**src/rtl/scoreboard_register_file.sv**
```systemverilog
// rtl/scoreboard_register_file.sv - integer register file with busy scoreboard, write bypass and multi-port reads
//
// Ports:
//   clock, reset_n       sole clock (rising edge), asynchronous active-low reset
//   rd_addr / rd_data    packed read ports, port k at [k*ADDRW +: ADDRW] / [k*DATAW +: DATAW]
//   rd_busy              per-port pending-operand flag
//   wr_en/wr_addr/wr_data  writeback
//   claim_en/claim_addr  issue-side destination claim, claim_ready = accepted this cycle
//   flush                clears the whole scoreboard
//   busy_vec             scoreboard state, bit i = register i busy
//   stray_write          registered pulse: previous cycle wrote a register that was not busy
module scoreboard_register_file #(
    parameter int               DATAW        = 32,
    parameter int               NUM_REGS     = 32,
    parameter int               ADDRW        = $clog2(NUM_REGS),
    parameter int               NUM_RD_PORTS = 2,
    parameter bit               BYPASS       = 1'b1,
    parameter int               SP_INDEX     = 2,
    parameter logic [DATAW-1:0] SP_INIT      = 32'h01001000
) (
    input  logic                            clock,
    input  logic                            reset_n,
    input  logic [NUM_RD_PORTS*ADDRW-1:0]   rd_addr,
    output logic [NUM_RD_PORTS*DATAW-1:0]   rd_data,
    output logic [NUM_RD_PORTS-1:0]         rd_busy,
    input  logic                            wr_en,
    input  logic [ADDRW-1:0]                wr_addr,
    input  logic [DATAW-1:0]                wr_data,
    input  logic                            claim_en,
    input  logic [ADDRW-1:0]                claim_addr,
    output logic                            claim_ready,
    input  logic                            flush,
    output logic [NUM_REGS-1:0]             busy_vec,
    output logic                            stray_write
);

    logic [DATAW-1:0]    regs [NUM_REGS];
    logic [NUM_REGS-1:0] busy_q;

    logic wr_hit;
    logic claim_take;

    // Writes to x0 are dropped entirely: no storage update, no busy change, no stray flag.
    assign wr_hit = wr_en && (wr_addr != '0);

    // A claim on a busy register is still accepted when that register is being
    // written back in the same cycle, so issue does not lose a cycle.
    assign claim_ready = !flush && ((claim_addr == '0) || !busy_q[claim_addr] ||
                                    (wr_en && (wr_addr == claim_addr)));
    assign claim_take  = claim_en && claim_ready && (claim_addr != '0);

    assign busy_vec = busy_q;

    always_ff @(posedge clock or negedge reset_n) begin
        if (!reset_n) begin
            for (int i = 0; i < NUM_REGS; i++) begin
                regs[i] <= (i == SP_INDEX) ? SP_INIT : '0;
            end
            busy_q      <= '0;
            stray_write <= 1'b0;
        end else begin
            if (wr_hit) begin
                regs[wr_addr] <= wr_data;
            end
            stray_write <= wr_hit && !busy_q[wr_addr];
            if (flush) begin
                busy_q <= '0;
            end else begin
                if (wr_hit) begin
                    busy_q[wr_addr] <= 1'b0;
                end
                // Issued after the writeback clear so a same-register claim wins.
                if (claim_take) begin
                    busy_q[claim_addr] <= 1'b1;
                end
            end
        end
    end

    for (genvar k = 0; k < NUM_RD_PORTS; k++) begin : g_rd
        logic [ADDRW-1:0] addr_k;
        logic             zero_k;
        logic             hit_k;

        assign addr_k = rd_addr[k*ADDRW +: ADDRW];
        assign zero_k = (addr_k == '0);
        assign hit_k  = BYPASS && wr_en && (wr_addr == addr_k);

        assign rd_data[k*DATAW +: DATAW] = zero_k ? '0 :
                                           hit_k  ? wr_data : regs[addr_k];
        assign rd_busy[k] = !zero_k && !hit_k && busy_q[addr_k];
    end

endmodule

```
**config.mk**
```make
export PLATFORM = ihp-sg13g2
export DESIGN_NAME = scoreboard_register_file
export DESIGN_NICKNAME = d
export VERILOG_FILES = /design/src/rtl/scoreboard_register_file.sv
export SDC_FILE = /design/constraint.sdc
export NUM_CORES = 2
export LEC_CHECK = 0
export ABC_AREA = 0
export BUFFER_PORTS_ARGS = -buffer_cell sg13g2_buf_2
export CAP_MARGIN = 10
export CORE_ASPECT_RATIO = 1.2
export CORE_MARGIN = 22
export CORE_UTILIZATION = 58
export CTS_BUF_LIST = sg13g2_buf_16
export DETAILED_ROUTE_END_ITERATION = 8
export MAX_ROUTING_LAYER = Metal4
export PLACE_DENSITY = 0.81
export SETUP_SLACK_MARGIN = 0.4
export SKIP_LAST_GASP = 1
export SLEW_MARGIN = 15
export SYNTH_ARGS = -nofsm -noshare
export SYNTH_HDL_FRONTEND = slang
export SYNTH_SLANG_ARGS = --single-unit
```
**constraint.sdc**
```tcl
create_clock -name clock -period 1.8 [get_ports clock]
set_input_delay 0.27 -clock clock [delete_from_list [all_inputs] [get_ports clock]]
set_output_delay 0.27 -clock clock [all_outputs]
set_load 0.05 [all_outputs]
```
### After elaboration in Yosys (flattened, before gate mapping)

Cells that the tools add are included.

| word-level totals | value |
|---|---|
| bits in registers | 1057 |
| bits of input ports | 57 |
| output and inout port bits | 100 |
| logic and storage cells | 111 |

| cells by class | value |
|---|---|
| order comparisons | 10 |
| eq/ne operators | 3 |
| muxes and demuxes | 29 |
| bitwise gates (word level) | 6 |
| reductions and logical operators | 29 |

Operator list:

| operator | count |
|---|---|
| $bwmux W1024 | 1 |
| $mux W32 | 13 |
| $bmux W32 S5 | 2 |
| $demux W32 S5 | 1 |
| $and A32 B32 Y32 | 1 |
| $not A32 Y32 | 1 |
| $or A32 B32 Y32 | 1 |
| $lt A5 B6 Y1 const B | 4 |
| $bmux W1 S5 | 4 |
| $ge A6 B6 Y1 const B | 3 |
| $not A5 Y6 | 3 |
| $eq A5 B5 Y1 | 3 |
| $logic_and A1 B1 Y1 | 15 |
| $logic_not A5 Y1 | 3 |
| $demux W1 S5 | 2 |
| $ge A5 B1 Y1 const B | 2 |
| $reduce_bool A5 Y1 | 2 |
| $logic_not A1 Y1 | 7 |
| $lt A6 B1 Y1 const B | 1 |
| $mux W1 | 6 |
| $logic_or A1 B1 Y1 | 2 |

### Longest topological paths before layout

| depth | value |
|---|---|
| word-level depth | 11 |
| mapped depth | 11 |
| depth with buffers taken out | 6 |

### Worst setup path after synthesis

Ideal clock, no wire load.

| timing | value |
|---|---|
| kind | input port to output port |
| start point | in claim_addr[0] |
| end point | out claim_ready |
| data arrival time | 1457 ps |
| data required time | 1530 ps |
| path slack | 73 ps |
| cell stages on the path | 10 |
| buffers on the path | 4 |
| cell sequence | buf_8 -> buf_16 -> mux2_1 -> nand4_1 -> nand4_1 -> nor4_2 -> buf_8 -> nand3_1 -> buf_4 -> a21oi_1 |

| between the ends | value |
|---|---|
| longest elaborated chain between the ends | 6 |
| elaborated cells on any way between the ends | 9 |
| those cells by class | 1 x eq/ne; 2 x mux; 6 x reduce/logical |

Ends and longest elaborated chain:

| element | RTL line | source |
|---|---|---|
| start: declaration | 30 | `input logic [ADDRW-1:0] claim_addr,` |
| $bmux W1 S5 | 48 | `assign claim_ready = !flush && ((claim_addr == '0) \|\| !busy_q[claim_addr] \|\|` |
| $mux W1 (implied by the code) | 48 |  |
| $logic_not A1 Y1 | 48 |  |
| $logic_or A1 B1 Y1 | 48 |  |
| $logic_or A1 B1 Y1 (*) | 48 |  |
| $logic_and A1 B1 Y1 (*) | 48 |  |
| end: declaration | 31 | `output logic claim_ready,` |

Every way passes the cells marked *; elsewhere a longest branch is shown, timed or not. The select of a mux whose other input is x is not followed.

### Final worst setup path

| timing | value |
|---|---|
| start point | in rd_addr[3] |
| end point | out rd_data[26] |

| between the ends | value |
|---|---|
| longest elaborated chain between the ends | 6 |
| elaborated cells on any way between the ends | 9 |
| those cells by class | 1 x eq/ne; 5 x mux; 1 x bitwise; 2 x reduce/logical |

Ends and longest elaborated chain:

| element | RTL line | source |
|---|---|---|
| start: declaration | 23 | `input logic [NUM_RD_PORTS*ADDRW-1:0] rd_addr,` |
| $not A5 Y6 (implied by the code) | 90 | `hit_k ? wr_data : regs[addr_k];` |
| $bmux W32 S5 | 90 |  |
| $mux W32 (implied by the code) (2 in series) | 90 |  |
| $mux W32 | 90 |  |
| $mux W32 (*) | 89 | `assign rd_data[k*DATAW +: DATAW] = zero_k ? '0 :` |
| end: declaration | 24 | `output logic [NUM_RD_PORTS*DATAW-1:0] rd_data,` |

Marked as above.

==> qor.yml <==
status: "finished with violations"
failed_checks: "fanout limit, setup timing"
cts_root_buf: "buf_16"
ir_worst_vdd_mv: 10.4
start_util: 0.582
max_slew_margin: 0.807
final_nets: 5518
pre_cts_ws_ns: -0.672
via_per_inst: 8.94
r2r_start: "busy_vec[7]"
antenna_cells: 0
yosys_warnings: 1
layout.cells.non_filler: 5462
holdBufCountCts: 0
period_share: 1.20
hpwl_mm: 211
finalSetupViolCount: 65
synth_flop_cell: "dfrbpq_1"
drt_iter0_markers: 5355
dpl.cell_count: 5130
die-area_sq_um: 224000
clk_latency_ns: 0.42
rows: 124
fp.dieH_microns: 514
syn_area_sq_um: 107000
required_ns: 1.53
die_w_microns: 436
cap_violations: 0
numCtsBuffers: 178
fill_cells: 6270
synth.avg_cell_area_sq_um: 24.6
htree_levels: 5
routed_wl_mm: 323
clockBufferDepth: 4
setup_ws_ns: -0.368
drv_fanout: 1
synthDominantCellAreaShare: 0.470
worstSetupStartpointType: "input pin"
drt.antenna.violating_nets: 0
cts_tree: "done"
crit_fanout: 8
worst_slew_pin_slew_ns: 0.483
clkTransAtPathRegs_ns: 0.02
gp_congestion: 0.673
hp-class: "in2reg"
ys_ff_latch: 1025
grt_max_degree: 17
finClkSkew_ns: 0.0116
startpoint: "rd_addr[3]"
min-delay-start: "wr_data[11]"
synth_cell_types: 35
yosysMostFrequentCell: "mux2_1"
ios: 157
vias: 48800
p_leak_nw: 4790
cts.sinks: 1025
syn2layout_area_growth_pct: 23.0
rsz0062_at_grt: "yes"
crit_type: "in2out"
syn_nets: 4394
finalPower_w: 0.0730
fin_tns_setup_ns: -12.64
cp.arrival_ns: 1.90
wl_per_cell_microns: 59.2
grt_overflow_total: 0
seq_area_sq_um: 50500
finalHoldViolCount: 0
grt_use_total: 0.241
hold_ws_ns: 0.101
synth.largest_area_cell: "dfrbpq_1"
antenna_found_initial: 0
n_tap_cell: 0
fin_crit_ns: 2.17
grt_pass1_wl_mm: 436
synthTopCellsByCount: "1120 x mux2_1, 1025 x dfrbpq_1, 467 x mux4_1, 189 x buf_1, 170 x o21ai_1"
drive_gt1_frac: 0.253
drt_pass1_iterations: 7
fmax_mhz: 461
slew_violations: 0
coreArea_sq_um: 183000
drc: 0
io_buffers: 156
multi_input_area_sq_um: 49300
power.density_nw_per_um2: 555
syn_inst: 4337
end_kind: "primary output"
synth_top_cells_by_area: "dfrbpq_1 47%, mux2_1 19%, mux4_1 17%"
grt_pass1_vias: 46100
ys_seq_area_frac: 0.470
==> area by class of cell <==
class                           count  share of cell area
Sequential cell                  1025               0.384
Multi-Input combinational cell   2697               0.376
Timing Repair Buffer             1521               0.176
Clock buffer                      180              0.0622
Inverter                           38             0.00180
Clock inverter                      1           0.0000414
==> layout by cell type (no fill, tap or decap), types with 39 or more instances in the layout <==
cell | synthesis | layout
mux4_1 | 467 | 467
dfrbpq_1 | 1025 | 893
dfrbpq_2 | 0 | 132
buf_1 | 189 | 603
nand2b_1 | 134 | 133
mux2_1 | 1120 | 1119
a221oi_1 | 73 | 73
nand2_1 | 121 | 84
buf_2 | 97 | 312
buf_16 | 1 | 301
nor2_1 | 149 | 134
nand2_2 | 2 | 39
buf_4 | 165 | 108
nand3_1 | 61 | 61
o21ai_1 | 170 | 170
a22oi_1 | 99 | 99
buf_8 | 125 | 377
==> path summary, 6_finish.rpt <==
kind	slack [ns]	end	cells past startpoint
min reg2reg	0.33	regs[580]	1
max in group asynchronous	0.87	regs[950]	5
min	0.10	regs[811]	2
max	-0.37	rd_data[26]	15
max reg2reg	0.44	busy_vec[4]	9
min in group asynchronous	0.31	regs[224]	2
==> stage by stage <==
stage	instance area, sq um	util
after floorplan	109000	-
after global placement	117000	0.639
after detailed placement	117000	0.639
after CTS	130000	0.710
after global routing	131000	0.716
final	131000	0.716
==> routing by layer <==
layer | track usage | routed length (microns) | share of wire | up-vias
Metal4 | 0.0521 | 48800 | 0.15 | 0
Metal2 | 0.421 | 146000 | 0.45 | 24200
Metal5 | - | 0 | 0 | -
Metal1 | - | - | - | 19900
Metal3 | 0.248 | 128000 | 0.40 | 4790
==> critical path, cell delays in order <==
cell and delay [ns]:
buf_16 0.07, buf_8 0.09, buf_4 0.10, nor3_2 0.12, and2_1 0.16, buf_1 0.11, a21o_1 0.12, buf_8 0.11
nor2_2 0.07, buf_8 0.10, buf_8 0.07, a22oi_1 0.11, o21ai_1 0.17, buf_2 0.13, buf_8 0.09
==> cell families after synthesis <==
group	synth area share
xor gates and xnor gates	0.00204
AOI/OAI and AO/OA	0.0416
buffers and inverters	0.0736
and+or+nand+nor	0.0557
DFF	0.470
muxes	0.357
==> timing repair <==
item | CTS | global route
pin swaps | 147 | 74
resized for setup | 525 | 118
endpoints found under the setup margin | 79 | 233
setup buffers | 124 | 27
==> registers in the layout (all words and copies together), names as in the netlist <==
name,count
stray_write,1
busy_vec,32
regs,992
==> power by group <==
group	internal, W	switching [W]
Combinational	0.00659	0.00496
Clock	0.0146	0.00757
Sequential	0.0365	0.00271
No activity file was read; power rests on OpenSTA's default activity.
